`src/rtl/exc_ctrl_pkg.sv`:
```
// exc_ctrl_pkg: shared CP0 definitions for the exception sequencer.
// Register numbers, STATUS/CAUSE fields, ExcCodes, vectors, FSM states.
package exc_ctrl_pkg;

   localparam logic [31:0] VEC_NORMAL = 32'h0000_3000;
   localparam logic [31:0] VEC_BOOT   = 32'hBFC0_0380;
   localparam int          N_IRQ      = 6;

   localparam logic [4:0] CP0_STATUS    = 5'd12;
   localparam logic [4:0] CP0_CAUSE     = 5'd13;
   localparam logic [4:0] CP0_EPC       = 5'd14;
   localparam logic [4:0] CP0_ERROR_EPC = 5'd30;

   localparam int ST_IE  = 0;
   localparam int ST_EXL = 1;
   localparam int ST_ERL = 2;
   localparam int ST_BEV = 22;
   localparam int CA_BD  = 31;

   localparam logic [4:0] EXC_INT = 5'd0;
   localparam logic [4:0] EXC_SYS = 5'd8;
   localparam logic [4:0] EXC_BP  = 5'd9;
   localparam logic [4:0] EXC_RI  = 5'd10;
   localparam logic [4:0] EXC_OV  = 5'd12;

   typedef enum logic [2:0] {
      S_IDLE,
      S_W_CAUSE,
      S_W_EPC,
      S_W_STATUS,
      S_REDIRECT,
      S_E_STATUS,
      S_E_REDIRECT
   } state_t;

   // {BD, 0, IP[7:2], IP[1:0]=0, 0, ExcCode, 00}
   function automatic logic [31:0] cause_word(
      input logic             bd,
      input logic [N_IRQ-1:0] ip,
      input logic [4:0]       code
   );
      return {bd, 15'b0, ip, 2'b0, 1'b0, code, 2'b0};
   endfunction

endpackage

```
`src/rtl/exc_ctrl_if.sv`:
```
// exc_ctrl_if: CP0 single write port (we/num/sel/wdata).
// master = exception sequencer, slave = CP0 register file.
interface exc_ctrl_if;
   logic        we;
   logic [4:0]  num;
   logic [2:0]  sel;
   logic [31:0] wdata;

   modport master (output we, num, sel, wdata);
   modport slave  (input  we, num, sel, wdata);
endinterface

```
`src/rtl/exc_ctrl_prio.sv`:
```
// exc_prio: combinational priority encoder for exception requests.
// In: flags, int_pend, eret, valid. Out: take, is_eret, code.
import exc_ctrl_pkg::*;

module exc_prio (
   input  logic       valid,
   input  logic       exc_ri,
   input  logic       exc_ov,
   input  logic       exc_sys,
   input  logic       exc_bp,
   input  logic       int_pend,
   input  logic       eret,
   output logic       take,
   output logic       is_eret,
   output logic [4:0] code
);

   // Flags overlap, so this is a true priority chain.
   always_comb begin
      take    = 1'b0;
      is_eret = 1'b0;
      code    = EXC_INT;
      if (valid) begin
         if (exc_ri) begin
            take = 1'b1;
            code = EXC_RI;
         end else if (exc_ov) begin
            take = 1'b1;
            code = EXC_OV;
         end else if (exc_sys) begin
            take = 1'b1;
            code = EXC_SYS;
         end else if (exc_bp) begin
            take = 1'b1;
            code = EXC_BP;
         end else if (int_pend) begin
            take = 1'b1;
            code = EXC_INT;
         end else if (eret) begin
            take    = 1'b1;
            is_eret = 1'b1;
         end
      end
   end

endmodule

```
`src/rtl/exc_ctrl.sv`:
```
// exc_ctrl: CP0 exception/interrupt/ERET sequencer.
// Ports: MEM-stage flags + CP0 state in; CP0 write bus, busy/flush/redirect out.
import exc_ctrl_pkg::*;

module exc_ctrl (
   input  logic             clk,
   input  logic             rst_n,
   input  logic             exc_ri,
   input  logic             exc_ov,
   input  logic             exc_sys,
   input  logic             exc_bp,
   input  logic             eret,
   input  logic [31:0]      inst_pc,
   input  logic             inst_in_ds,
   input  logic             inst_valid,
   input  logic [N_IRQ-1:0] irq,
   input  logic [31:0]      cp0_status,
   input  logic [31:0]      cp0_epc,
   input  logic [31:0]      cp0_error_epc,
   exc_ctrl_if.master       cp0,
   output logic             busy,
   output logic             flush,
   output logic             redirect_valid,
   output logic [31:0]      redirect_pc
);

   state_t      state;
   logic [31:0] pc_q;
   logic        ds_q;
   logic [31:0] status_q;
   logic [31:0] epc_q;
   logic [31:0] eepc_q;

   logic        int_pend;
   logic        take;
   logic        is_eret;
   logic [4:0]  code;

   assign int_pend = (|(irq & cp0_status[15:10]))
                   & cp0_status[ST_IE]
                   & ~cp0_status[ST_EXL]
                   & ~cp0_status[ST_ERL];

   exc_prio u_prio (
      .valid    (inst_valid),
      .exc_ri   (exc_ri),
      .exc_ov   (exc_ov),
      .exc_sys  (exc_sys),
      .exc_bp   (exc_bp),
      .int_pend (int_pend),
      .eret     (eret),
      .take     (take),
      .is_eret  (is_eret),
      .code     (code)
   );

   assign cp0.sel = 3'd0;

   // Outputs are registered on entry to each state, so the
   // write/redirect for a state is visible while in that state.
   always_ff @(posedge clk) begin
      if (!rst_n) begin
         state          <= S_IDLE;
         pc_q           <= '0;
         ds_q           <= 1'b0;
         status_q       <= '0;
         epc_q          <= '0;
         eepc_q         <= '0;
         busy           <= 1'b0;
         flush          <= 1'b0;
         redirect_valid <= 1'b0;
         redirect_pc    <= '0;
         cp0.we         <= 1'b0;
         cp0.num        <= '0;
         cp0.wdata      <= '0;
      end else begin
         flush          <= 1'b0;
         redirect_valid <= 1'b0;
         redirect_pc    <= '0;
         cp0.we         <= 1'b0;
         cp0.num        <= '0;
         cp0.wdata      <= '0;
         unique case (state)
            S_IDLE: begin
               if (take) begin
                  pc_q     <= inst_pc;
                  ds_q     <= inst_in_ds;
                  status_q <= cp0_status;
                  epc_q    <= cp0_epc;
                  eepc_q   <= cp0_error_epc;
                  busy     <= 1'b1;
                  flush    <= 1'b1;
                  cp0.we   <= 1'b1;
                  if (is_eret) begin
                     state   <= S_E_STATUS;
                     cp0.num <= CP0_STATUS;
                     if (cp0_status[ST_ERL])
                        cp0.wdata <= cp0_status & ~32'h4;
                     else
                        cp0.wdata <= cp0_status & ~32'h2;
                  end else begin
                     state     <= S_W_CAUSE;
                     cp0.num   <= CP0_CAUSE;
                     cp0.wdata <= cause_word(inst_in_ds,
                                             irq, code);
                  end
               end
            end
            S_W_CAUSE: begin
               cp0.we <= 1'b1;
               // Nested exception keeps the original EPC.
               if (status_q[ST_EXL]) begin
                  state     <= S_W_STATUS;
                  cp0.num   <= CP0_STATUS;
                  cp0.wdata <= status_q | 32'h2;
               end else begin
                  state     <= S_W_EPC;
                  cp0.num   <= CP0_EPC;
                  cp0.wdata <= ds_q ? pc_q - 32'd4 : pc_q;
               end
            end
            S_W_EPC: begin
               state     <= S_W_STATUS;
               cp0.we    <= 1'b1;
               cp0.num   <= CP0_STATUS;
               cp0.wdata <= status_q | 32'h2;
            end
            S_W_STATUS: begin
               state          <= S_REDIRECT;
               redirect_valid <= 1'b1;
               redirect_pc    <= status_q[ST_BEV] ?
                                 VEC_BOOT : VEC_NORMAL;
            end
            S_E_STATUS: begin
               state          <= S_E_REDIRECT;
               redirect_valid <= 1'b1;
               redirect_pc    <= status_q[ST_ERL] ?
                                 eepc_q : epc_q;
            end
            S_REDIRECT, S_E_REDIRECT: begin
               state <= S_IDLE;
               busy  <= 1'b0;
            end
            default: begin
               state <= S_IDLE;
               busy  <= 1'b0;
            end
         endcase
      end
   end

endmodule

```
`src/flat_wrapper.sv`:
```
// flat-port wrapper written by rule: the top's interface ports become plain ports
module exc_ctrl_flat 
  (clk, rst_n, exc_ri, exc_ov, exc_sys, exc_bp, eret, inst_pc, inst_in_ds, inst_valid, irq, cp0_status, cp0_epc, cp0_error_epc, busy, flush, redirect_valid, redirect_pc, cp0_we, cp0_num, cp0_sel, cp0_wdata);
  exc_ctrl_if cp0_i ();
  input  logic clk;
  input  logic rst_n;
  input  logic exc_ri;
  input  logic exc_ov;
  input  logic exc_sys;
  input  logic exc_bp;
  input  logic eret;
  input  logic [31:0] inst_pc;
  input  logic inst_in_ds;
  input  logic inst_valid;
  input  logic [N_IRQ-1:0] irq;
  input  logic [31:0] cp0_status;
  input  logic [31:0] cp0_epc;
  input  logic [31:0] cp0_error_epc;
  output logic busy;
  output logic flush;
  output logic redirect_valid;
  output logic [31:0] redirect_pc;
  output wire logic [$bits(cp0_i.we)-1:0] cp0_we;
  output wire logic [$bits(cp0_i.num)-1:0] cp0_num;
  output wire logic [$bits(cp0_i.sel)-1:0] cp0_sel;
  output wire logic [$bits(cp0_i.wdata)-1:0] cp0_wdata;
  assign cp0_we = cp0_i.we;
  assign cp0_num = cp0_i.num;
  assign cp0_sel = cp0_i.sel;
  assign cp0_wdata = cp0_i.wdata;
  exc_ctrl u_core (.clk(clk), .rst_n(rst_n), .exc_ri(exc_ri), .exc_ov(exc_ov), .exc_sys(exc_sys), .exc_bp(exc_bp), .eret(eret), .inst_pc(inst_pc), .inst_in_ds(inst_in_ds), .inst_valid(inst_valid), .irq(irq), .cp0_status(cp0_status), .cp0_epc(cp0_epc), .cp0_error_epc(cp0_error_epc), .cp0(cp0_i), .busy(busy), .flush(flush), .redirect_valid(redirect_valid), .redirect_pc(redirect_pc));
endmodule
```
`config.mk`:
```
export PLATFORM = ihp-sg13g2
export DESIGN_NAME = exc_ctrl_flat
export DESIGN_NICKNAME = d
export VERILOG_FILES = /design/src/rtl/exc_ctrl_pkg.sv /design/src/rtl/exc_ctrl_if.sv /design/src/rtl/exc_ctrl_prio.sv /design/src/rtl/exc_ctrl.sv /design/src/flat_wrapper.sv
export SDC_FILE = /design/constraint.sdc
export NUM_CORES = 1
export LEC_CHECK = 0
export BUFFER_PORTS_ARGS = -buffer_cell sg13g2_buf_2
export CORE_UTILIZATION = 50
export CTS_CLUSTER_DIAMETER = 30
export CTS_CLUSTER_SIZE = 8
export DETAILED_ROUTE_END_ITERATION = 8
export MAX_ROUTING_LAYER = Metal4
export PLACE_DENSITY_LB_ADDON = 0.2
export SLEW_MARGIN = 20
export SYNTH_ARGS = -nofsm -noshare
export SYNTH_HDL_FRONTEND = slang
export SYNTH_SLANG_ARGS = --single-unit
```
`constraint.sdc`:
```
create_clock -name clk -period 1.5 [get_ports clk]
set_clock_uncertainty 0.15 [all_clocks]
set_input_delay 0.15 -clock clk [delete_from_list [all_inputs] [get_ports clk]]
set_output_delay 0.15 -clock clk [all_outputs]
set_load 0.02 [all_outputs]
```
==> results of run 1 <==
## per-layer routing
metal	track usage (%)	wire [um]	vias up
Metal3	17.3	19000	242
Metal5	-	0	-
Metal2	29.9	25200	4209
Metal1	-	-	4871
Metal4	0.416	1580	0
## layout make-up
type / count / share of cell area [%]
timing repair buffer: 541 / 22.3
multi-input combinational: 722 / 25.0
inverter: 7 / 0.137
sequential: 202 / 35.5
clock inverter: 30 / 0.853
tie: 206 / 5.36
clock buffer: 77 / 10.9
## Yosys cell counts (6+ instances only)
library cell  number  area [um2]
buf_1             43         312
buf_16            10         454
nand2b_1           9        81.6
a21oi_1          194        1760
buf_2             16         145
xor2_1            17         247
a22oi_1           32         347
buf_4             16         232
nand2_1          212        1540
and2_1             9        81.6
nor4_2             6         131
o21ai_1           16         145
nand3_1            7        63.5
nor2_1            29         210
inv_1              7        38.1
nand2_2           92        1000
dfrbpq_1         202        9900
mux2_1            20         363
nor3_1            16         145
nor2b_1           27         245
## worst max-delay path, delay by kind of cell, from the launching register on
family                 cells  cell delay, ps
AO/OA/AOI/OAI              2             320
buffers and inverters      2             240
flip-flops                 1             180
AND/OR/NAND/NOR            4             550
## flip-flops by register name, indices dropped and copies added, names as in the netlist
register	flops
u_core.ds_q	1
u_core.cp0.num	3
u_core.redirect_valid	1
u_core.pc_q	32
u_core.eepc_q	32
u_core.busy	1
u_core.state	3
u_core.flush	1
u_core.epc_q	32
u_core.redirect_pc	32
u_core.cp0.wdata	32
u_core.status_q	32
## cells by family (layout without fill, tap and decap cells)
logic type | Yosys count | count (layout) | synth area share [%]
xor gates and xnor gates | 21 | 21 | 1.70
buffers and inverters | 95 | 655 | 6.96
muxes | 20 | 20 | 2.02
DFF | 202 | 202 | 55.0
other | 2 | 206 | 0.0807
AOI/OAI and AO/OA | 254 | 254 | 13.5
and+or+nand+nor | 427 | 427 | 20.8
## timing repair
| item | 4_1_cts | 5_1_grt |
|---|---|---|
| setup endpoints to repair | 38 | 77 |
| setup buffers | 5 | 16 |
| hold buffers | 134 | 0 |
| hold endpoints to repair | 163 | 0 |
| pin swaps | 6 | 32 |
| resized for setup | 4 | 35 |
## per-stage QoR
| step | total power, mW | instance area [um2] | util, % | hold WS [ps] |
|---|---|---|---|---|
| floorplan | 9.26 | 19500 | - | 106 |
| global placement | 9.83 | 22000 | 62.8 | 132 |
| detailed placement | 9.88 | 22000 | 62.8 | 136 |
| CTS | 19.0 | 27600 | 78.7 | 20.0 |
| global route | 19.7 | 27900 | 79.6 | 36.4 |
| finish | 19.2 | 27900 | 79.6 | 65.9 |
## worst max path at each step
| stage | from | to | slack (ps) | cells past startpoint |
|---|---|---|---|---|
| after CTS | u_core.pc_q[5]$_SDFFE_PN0P_ | u_core.cp0.wdata[26]$_SDFF_PN0_ | 3 | 8 |
| final | u_core.pc_q[11]$_SDFFE_PN0P_ | u_core.cp0.wdata[24]$_SDFF_PN0_ | -80 | 8 |
| after global placement | exc_ri | u_core.status_q[21]$_SDFFE_PN0P_ | -40 | 9 |
| after floorplan | u_core.pc_q[18]$_SDFFE_PN0P_ | u_core.cp0.wdata[28]$_SDFF_PN0_ | 80 | 7 |
| after global routing | u_core.pc_q[11]$_SDFFE_PN0P_ | u_core.cp0.wdata[24]$_SDFF_PN0_ | -130 | 8 |
| after detailed placement | exc_ri | u_core.status_q[30]$_SDFFE_PN0P_ | -280 | 10 |
## power by group
| part | internal, mW | switching (mW) | total, mW |
|---|---|---|---|
| Combinational | 1.07 | 1.18 | 2.25 |
| Clock | 6.51 | 2.45 | 8.96 |
| Sequential | 7.82 | 0.155 | 7.97 |
| Total | 15.4 | 3.79 | 19.2 |
==> metrics.yaml, run 1 <==
run_status:
  outcome: "complete, but fails checks"
  violations: "negative setup slack"
clock_tree:
  numClockSinks: 202
  cts_root_buf: "buf_8"
  htreeDepth: 3
  path_clk_slew_ps: 20
  cts_buffers: 64
  clockBufferDepth: 3
  clk_latency_ps: 330
  tritoncts: "built"
placed_design:
  place_ws_ps: -278
  place.gp.congestion: 0.666
  hpwl_um: 32400
  dp.cells: 1525
  numPortBuffers: 214
synthesis:
  synth_cells: 1021
  ys_ff_latch: 202
  ys_seq_area_share_pct: 55.0
  ys.flop_type: "dfrbpq_1"
  ys.warnings.count: 1
  syn-cell-area_um2: 18000
  synth_cell_types: 37
  avgSynthCellArea_um2: 17.6
grt:
  grt_overflow: 0
  grt_max_degree: 9
  grt_pass1_vias: 9603
  grtUsageTotal_pct: 16.0
  grt_pass1_wl_um: 68100
  antenna_found_initial: 0
finish:
  final_cells: 1785
  final_cell_mix: "241 x buf_2, 209 x nand2_1, 202 x tiehi"
  seqCellArea_um2: 9900
  multiInputGateArea_um2: 6960
  drive_gt1_share_pct: 29.1
  antenna_cells: 0
  nets: 1887
  final_common_cell: "buf_2"
  area_growth_pct: 55.0
  fillCellCount: 1359
timing:
  setup_slack_ps: -75.7
  max_slew.worst_pin.slew_ps: 235
  drv_fanout: 0
  setup_viol: 6
  fmax_mhz: 635
  slew_headroom_pct: 90.6
  finalSetupTns_ps: -262
  post-route-period-util_pct: 105
  finalMaxSlewViolations: 0
  fin_crit_ps: 1580
  rsz0062_at_grt: "true"
  finalHoldViolations: 0
setup_path:
  r2r_end: "u_core.cp0.wdata[24]$_SDFF_PN0_"
  rrSetupSlack_ps: -80
  crit_path_top_delay_cell: "o21ai_1"
  cp_max_fo: 7
  crit_chain: "nor4_2 -> nand3_1 -> buf_4 -> buf_2 -> nor3_2 -> nor2b_1 -> o21ai_1 -> a21oi_1"
  crit_type: "register to register"
  startpoint_type: "register"
  cp.required_ps: 1550
  cp-end-kind: "register"
  reg2reg_depth: 8
  critPathArrivalTime_ps: 1620
  r2r-start: "u_core.pc_q[11]$_SDFFE_PN0P_"
  critPathMaxStageDelay_ps: 210
floorplanning:
  die-area_um2: 50500
  die_x_um: 225
  ios: 219
  rows: 49
  core_area_um2: 35000
  die_h_um: 225
  tapcell.inserted: 0
  initial_core_util_pct: 51.3
min_path:
  min_to: "u_core.cp0.wdata[13]$_SDFF_PN0_"
  hp-class: "input pin to register"
  holdPathStages: 4
  hold_start: "irq[3]"
drt:
  first_pass_iters: 5
  routed-via-count: 9322
  wl_um: 45700
  ant_nets: 0
  first_iter_violations: 503
  wl_per_cell_um: 25.6
  drc: 0
  via_per_inst: 5.22
power:
  power_leakage_nw: 709
  ir_drop_mv: 17.8
  power_density_nw_per_um2: 688
job:
  cap_violations: 0
Power figures use the tool's default switching activity.
==> run 2, diff against run 1 <==
--- a/config.mk
+++ b/config.mk
@@ -6,7 +6,8 @@
 export NUM_CORES = 1
 export LEC_CHECK = 0
 export BUFFER_PORTS_ARGS = -buffer_cell sg13g2_buf_2
-export CORE_UTILIZATION = 50
+export CORE_UTILIZATION = 51
+export CTS_BUF_LIST = sg13g2_buf_8
 export CTS_CLUSTER_DIAMETER = 30
 export CTS_CLUSTER_SIZE = 8
 export DETAILED_ROUTE_END_ITERATION = 8
==> run 2 against run 1 <==
  * The flow finishes with violations (max-fanout violations, negative setup slack)
  * Critical endpoint is now u_core.cp0.wdata[29]$_SDFF_PN0_
  * Non-clock buffer count fell by 13
  * Clock power fell by 30%
  * Clock-buffer cell count rose by 9
  * Critical path depth did not move
  * Die area fell by 1.7%
  * Worst hold slack got worse by 36 ps
  * Global-route usage fell by 0.22 points
  * Core utilization fell by 2.3 points
==> metrics.yaml, run 2 (synthesis results as in run 1) <==
power:
  power.share.clock_pct: 38.2  # -8.5 points
  internal_power_mw: 13.2  # -14%
  seqPwrFrac_pct: 48.2  # +6.6 points
  p_switching_mw: 3.31  # -13%
  p_comb_share_pct: 13.6  # +1.9 points
  power_density_nw_per_um2: 616  # -11%
  ir_drop_mv: 25.3  # +42%
  sw_frac_of_total_pct: 20.1  # +0.33 points
  power_leakage_nw: 724  # +2.1%
finish:
  nets: 1884  # -0.16%
  final_common_cell: "buf_2"
  drive_gt1_share_pct: 29.2  # +0.11 points
  final_cells: 1782  # -0.17%
  antenna_cells: 0  # unchanged
  final_cell_mix: "243 x buf_2, 206 x nand2_1, 202 x tiehi"
  final_cell_area_um2: 26800  # -3.8%
  area_growth_pct: 49.1
setup_path:
  crit_chain: "nor4_2 -> nand3_1 -> buf_1 -> buf_1 -> nor4_1 -> xor2_1 -> nand2_1 -> o21ai_1"
  crit_top_cell: "buf_1"
  r2r_end: "u_core.cp0.wdata[29]$_SDFF_PN0_"
  startpoint_type: "register"
  cp.required_ps: 1540  # about the same
  crit_path_top_delay_cell: "nor4_1"
  cp_max_fo: 4  # -3
  rrSetupSlack_ps: -8  # +70 ps
  critPathMaxStageDelay_ps: 210  # about the same
  reg2reg_depth: 8  # unchanged
  crit_type: "register to register"
  critPathArrivalTime_ps: 1550  # -70 ps
  r2r-start: "u_core.pc_q[11]$_SDFFE_PN0P_"
  cp-end-kind: "register"
timing:
  drv_fanout: 1  # +1
  max_slew.worst_pin.slew_ps: 249  # +14.0 ps
  slew_headroom_pct: 90.1  # -0.56 points
  setup_viol: 2  # -4
  finalMaxSlewViolations: 0  # unchanged
  finalHoldViolations: 0  # unchanged
  rsz0062_at_grt: "true"
  fin_crit_ps: 1510  # -67.9 ps
  fin_hold_ws_ps: 29.8  # -36.2 ps
  fmax_mhz: 663  # +4.5%
  post-route-period-util_pct: 101  # -4.5 points
  setup_slack_ps: -7.81  # +67.9 ps
clock_tree:
  cts_root_buf: "buf_8"
  tritoncts: "built"
  clockBufferDepth: 3  # unchanged
  htreeDepth: 4  # +1
  cts_buffers: 74  # +16%
  numClockSinks: 202  # unchanged
  path_clk_slew_ps: 30  # about the same
  clk_latency_ps: 330  # about the same
placed_design:
  place.gp.congestion: 0.680  # +2.1%
  placed_area_um2: 22200  # +0.77%
  dp.cells: 1522  # -0.20%
  hpwl_um: 32300  # -0.27%
  numPortBuffers: 214  # unchanged
  place_ws_ps: -29.7  # +249 ps
floorplanning:
  core_area_um2: 34700  # -1.0%
  initial_core_util_pct: 51.9  # +0.53 points
  tapcell.inserted: 0  # unchanged
  rows: 49  # unchanged
  ios: 219  # unchanged
  die_h_um: 223  # -0.83%
  die_x_um: 223  # -0.83%
  die-area_um2: 49600  # -1.7%
min_path:
  holdPathStages: 5  # +1
  hold_start: "exc_ri"
  min_to: "u_core.cp0.wdata[3]$_SDFF_PN0_"
  hp-class: "input pin to register"
drt:
  first_iter_violations: 534  # +6.2%
  routed-via-count: 9251  # -0.76%
  via_per_inst: 5.19  # -0.59%
  first_pass_iters: 4  # -1
  ant_nets: 0  # unchanged
  wl_um: 43300  # -5.2%
  wl_per_cell_um: 24.3  # -5.1%
  drc: 0  # unchanged
grt:
  grt_pass1_vias: 9539  # -0.67%
  grt_max_degree: 17  # +8
  grt_pass1_wl_um: 65300  # -4.1%
  grtUsageTotal_pct: 15.8  # -0.22 points
  grt_overflow: 0  # unchanged
  antenna_found_initial: 0  # unchanged
run_status:
  outcome: "complete, but fails checks"
  violations: "max-fanout violations, negative setup slack"
job:
  cap_violations: 0  # unchanged
==> run 2: power by group through the flow <==
stage	logic, mW	registers (mW)	clock network, mW
after detailed placement	1.93	8.02	0
after CTS	2.16	7.96	6.32
after floorplan	1.23	8.03	0
after global placement	1.89	8.01	0
final	2.24	7.97	6.31
after global routing	2.43	7.99	6.61
==> run 2: area by class of cell <==
cell class,count,area [um2]
flip-flops and latches,202,9900
fillers,1409,7860
multi-input cells,722,6920
repair buffers,528,6220
clock buffers,86,2030
tie cells,206,1500
clock inverters,31,216
inverters,7,38.1
==> run 2: layer usage <==
layer / vias up / GRT usage [%] / wire, um / part of all wire (%)
Metal1: 4868 / - / - / -
Metal2: 4106 / 29.5 / 23400 / 54
Metal3: 277 / 17.4 / 18200 / 42
Metal4: 0 / 0 / 1690 / 3.9
Metal5: - / - / 0 / 0
==> run 2: critical path: cells and delay by family (launching register included) <==
kind	cells	cell delay (ps)
xor gates and xnor gates	1	160
and+or+nand+nor	4	610
DFF	1	180
AOI/OAI and AO/OA	1	50
buffers and inverters	2	230
==> run 2: worst max path at each step <==
stage	start	to	cells past startpoint
global placement	exc_ov	u_core.status_q[22]$_SDFFE_PN0P_	10
floorplan	u_core.pc_q[18]$_SDFFE_PN0P_	u_core.cp0.wdata[28]$_SDFF_PN0_	7
finish	u_core.pc_q[11]$_SDFFE_PN0P_	u_core.cp0.wdata[29]$_SDFF_PN0_	8
detailed placement	exc_ov	u_core.pc_q[4]$_SDFFE_PN0P_	10
global route	u_core.pc_q[11]$_SDFFE_PN0P_	u_core.cp0.wdata[29]$_SDFF_PN0_	8
CTS	u_core.pc_q[8]$_SDFFE_PN0P_	u_core.cp0.wdata[23]$_SDFF_PN0_	8
==> run 2: per-stage QoR <==
stage / power (mW) / util, % / setup TNS, ps
after CTS: 16.4 / 76.8 / 0
after detailed placement: 9.95 / 64.0 / -112
after global routing: 17.0 / 77.3 / -455
after floorplan: 9.26 / - / 0
final: 16.5 / 77.3 / -8.81
after global placement: 9.90 / 63.9 / 0
==> run 2: timing repair <==
action | CTS | global route
hold buffers | 134 | 1
gates resized for setup | 2 | 22
hold endpoints to repair | 164 | 1
setup buffers | 0 | 8
cloned | 0 | 0
endpoints found under the setup margin | 5 | 146
pin swaps | 2 | 16
==> run 3, diff against run 2 <==
--- a/config.mk
+++ b/config.mk
@@ -6,7 +6,7 @@
 export NUM_CORES = 1
 export LEC_CHECK = 0
 export BUFFER_PORTS_ARGS = -buffer_cell sg13g2_buf_2
-export CORE_UTILIZATION = 51
+export CORE_UTILIZATION = 61
 export CTS_BUF_LIST = sg13g2_buf_8
 export CTS_CLUSTER_DIAMETER = 30
 export CTS_CLUSTER_SIZE = 8
==> constraint.sdc (replaced) <==
create_clock -name clk -period 1.8 [get_ports clk]
set_clock_uncertainty 0.15 [all_clocks]
set_input_delay 0.18 -clock clk [delete_from_list [all_inputs] [get_ports clk]]
set_output_delay 0.18 -clock clk [all_outputs]
set_load 0.02 [all_outputs]
==> run 3 against run 2 <==
  * The flow now finishes without violations
  * Die area fell by 14%
  * Setup slack improved by 89 ps
  * Register-to-register slack improved by 110 ps
  * Clock-buffer cell count fell by 10
  * Clock power fell by 24%
  * Final cell count fell by 3.2%
  * Sequential power fell by 16%
  * Worst hold slack improved by 37 ps
  * Final area fell by 4.8%
  * Core utilization rose by 10 points
  * Critical endpoint is now u_core.epc_q[16]$_SDFFE_PN0P_
  * Highest routed layer unchanged
==> metrics.yaml, run 3 (synthesis results as in run 1) <==
run_status:
  outcome: "finished, final reports clean"
clock_tree:
  tritoncts: "built"
  path_clk_slew_ps: 30  # about the same
  htreeDepth: 3  # -1
  clk_latency_ps: 290  # -40 ps
  numClockSinks: 202  # unchanged
  cts_buffers: 62  # -16%
  clockBufferDepth: 3  # unchanged
  cts_root_buf: "buf_8"
setup_path:
  critPathArrivalTime_ps: 1710  # +160 ps
  cp_max_fo: 7  # +3
  cp-end-kind: "register"
  crit_type: "input pin to register"
  cp.required_ps: 1790  # +250 ps
  startpoint_type: "input pin"
job:
  cap_violations: 0  # unchanged
floorplanning:
  die_x_um: 207  # -7.2%
  die-area_um2: 42700  # -14%
  tapcell.inserted: 0  # unchanged
  die_h_um: 207  # -7.2%
  initial_core_util_pct: 61.7  # +9.8 points
  rows: 45  # -8.2%
  ios: 219  # unchanged
  core_area_um2: 29100  # -16%
grt:
  grtUsageTotal_pct: 19.1  # +3.3 points
  grt_pass1_wl_um: 67900  # +4.0%
  grt_overflow: 0  # unchanged
  antenna_found_initial: 0  # unchanged
  grt_max_degree: 9  # -8
  grt_pass1_vias: 9628  # +0.93%
finish:
  final_common_cell: "buf_2"
  fillCellCount: 941  # -33%
  final_cell_mix: "238 x buf_2, 212 x nand2_1, 202 x dfrbpq_1, 202 x tiehi, 193 x a21oi_1"
  area_growth_pct: 41.9
  multiInputGateArea_um2: 6830  # -1.3%
  drive_gt1_share_pct: 26.2  # -3.0 points
  final_cell_area_um2: 25500  # -4.8%
  post-route-util_pct: 87.6  # +10 points
  seqCellArea_um2: 9900  # about the same
  nets: 1823  # -3.2%
  antenna_cells: 0  # unchanged
drt:
  ant_nets: 0  # unchanged
  wl_um: 44900  # +3.7%
  drc: 0  # unchanged
  via_per_inst: 5.47  # +5.4%
  first_pass_iters: 5  # +1
  first_iter_violations: 607  # +14%
  wl_per_cell_um: 26.1  # +7.2%
  routed-via-count: 9442  # +2.1%
power:
  p_total_mw: 13.1  # -21%
  ir_drop_mv: 13.9  # -45%
  power.share.clock_pct: 36.7  # -1.5 points
  seqPwrFrac_pct: 51.0  # +2.8 points
  sw_frac_of_total_pct: 20.6  # +0.51 points
  internal_power_mw: 10.4  # -21%
  power_leakage_nw: 452  # -38%
  power_density_nw_per_um2: 512  # -17%
  p_switching_mw: 2.69  # -19%
  p_comb_share_pct: 12.3  # -1.3 points
placed_design:
  place.gp.congestion: 0.684  # +0.60%
  placed_area_um2: 21300  # -3.9%
  hpwl_um: 31200  # -3.2%
  numPortBuffers: 214  # unchanged
timing:
  finalHoldViolations: 0  # unchanged
  fin_crit_ps: 1720
  drv_fanout: 0  # -1
  setup_viol: 0  # -2
  post-route-period-util_pct: 95.5
  fin_hold_ws_ps: 66.4  # +36.6 ps
  finalMaxSlewViolations: 0  # unchanged
  fmax_mhz: 582
  max_slew.worst_pin.slew_ps: 414  # +165 ps
  slew_headroom_pct: 83.5  # -6.6 points
  finalSetupTns_ps: 0  # +8.81 ps
  rsz0062_at_grt: "false"
min_path:
  hp-class: "input pin to register"
run 3: path summary, 6_finish.rpt:
| path | slack, ps | from | cells after the start | to |
|---|---|---|---|---|
| worst min-delay path | 70 | irq[4] | 4 | u_core.cp0.wdata[14]$_SDFF_PN0_ |
| worst max register to register | 100 | u_core.state[1]$_SDFFE_PN0P_ | 6 | u_core.cp0.wdata[5]$_SDFF_PN0_ |
| worst min register to register | 150 | u_core.epc_q[30]$_SDFFE_PN0P_ | 2 | u_core.epc_q[30]$_SDFFE_PN0P_ |
| worst max-delay path | 80 | cp0_status[1] | 10 | u_core.epc_q[16]$_SDFFE_PN0P_ |
run 3: through the flow:
| step | setup slack, ps | std cells |
|---|---|---|
| 2_1_floorplan | 376 | 1225 |
| 3_3_place_gp | 144 | 1480 |
| 3_5_place_dp | -91.5 | 1482 |
| 4_1_cts | 35.6 | 1723 |
| 5_1_grt | 5.29 | 1725 |
| 6_report | 81.6 | 1725 |
run 3: layer usage:
layer,global-route usage [%],wire (um),vias up
Metal3,20.3,18700,373
Metal2,36.3,23900,4336
Metal5,-,0,-
Metal4,0.458,2350,0
Metal1,-,-,4733
run 3: repair_timing:
item | 4_1_cts | 5_1_grt
endpoints found under the hold margin | 156 | 0
setup endpoints to repair | 0 | 41
resized for setup | 0 | 4
hold buffers | 132 | 0
setup buffers | 0 | 2
run 3: final cells by class:
type	instances	share of cell area (%)
tie	206	5.86
clock inverter	33	0.903
multi-input combinational	722	26.7
sequential	202	38.8
timing repair buffer	479	20.6
clock buffer	76	7.02
inverter	7	0.149
run 3: power groups by stage:
stage | Combinational, mW | Sequential, mW | Clock (mW)
after global placement | 1.31 | 6.69 | 0
after floorplan | 1.03 | 6.69 | 0
after detailed placement | 1.35 | 6.70 | 0
after CTS | 1.54 | 6.66 | 4.78
after global routing | 1.74 | 6.68 | 5.00
final | 1.60 | 6.66 | 4.80
run 3: critical path: stages:
cell and delay, ps:
dlygate4sd3_1 390, buf_2 110, o21ai_1 160, nand2_2 110
a21oi_2 120, buf_8 120, buf_2 130, buf_1 150
nand2_1 120, a21oi_1 120
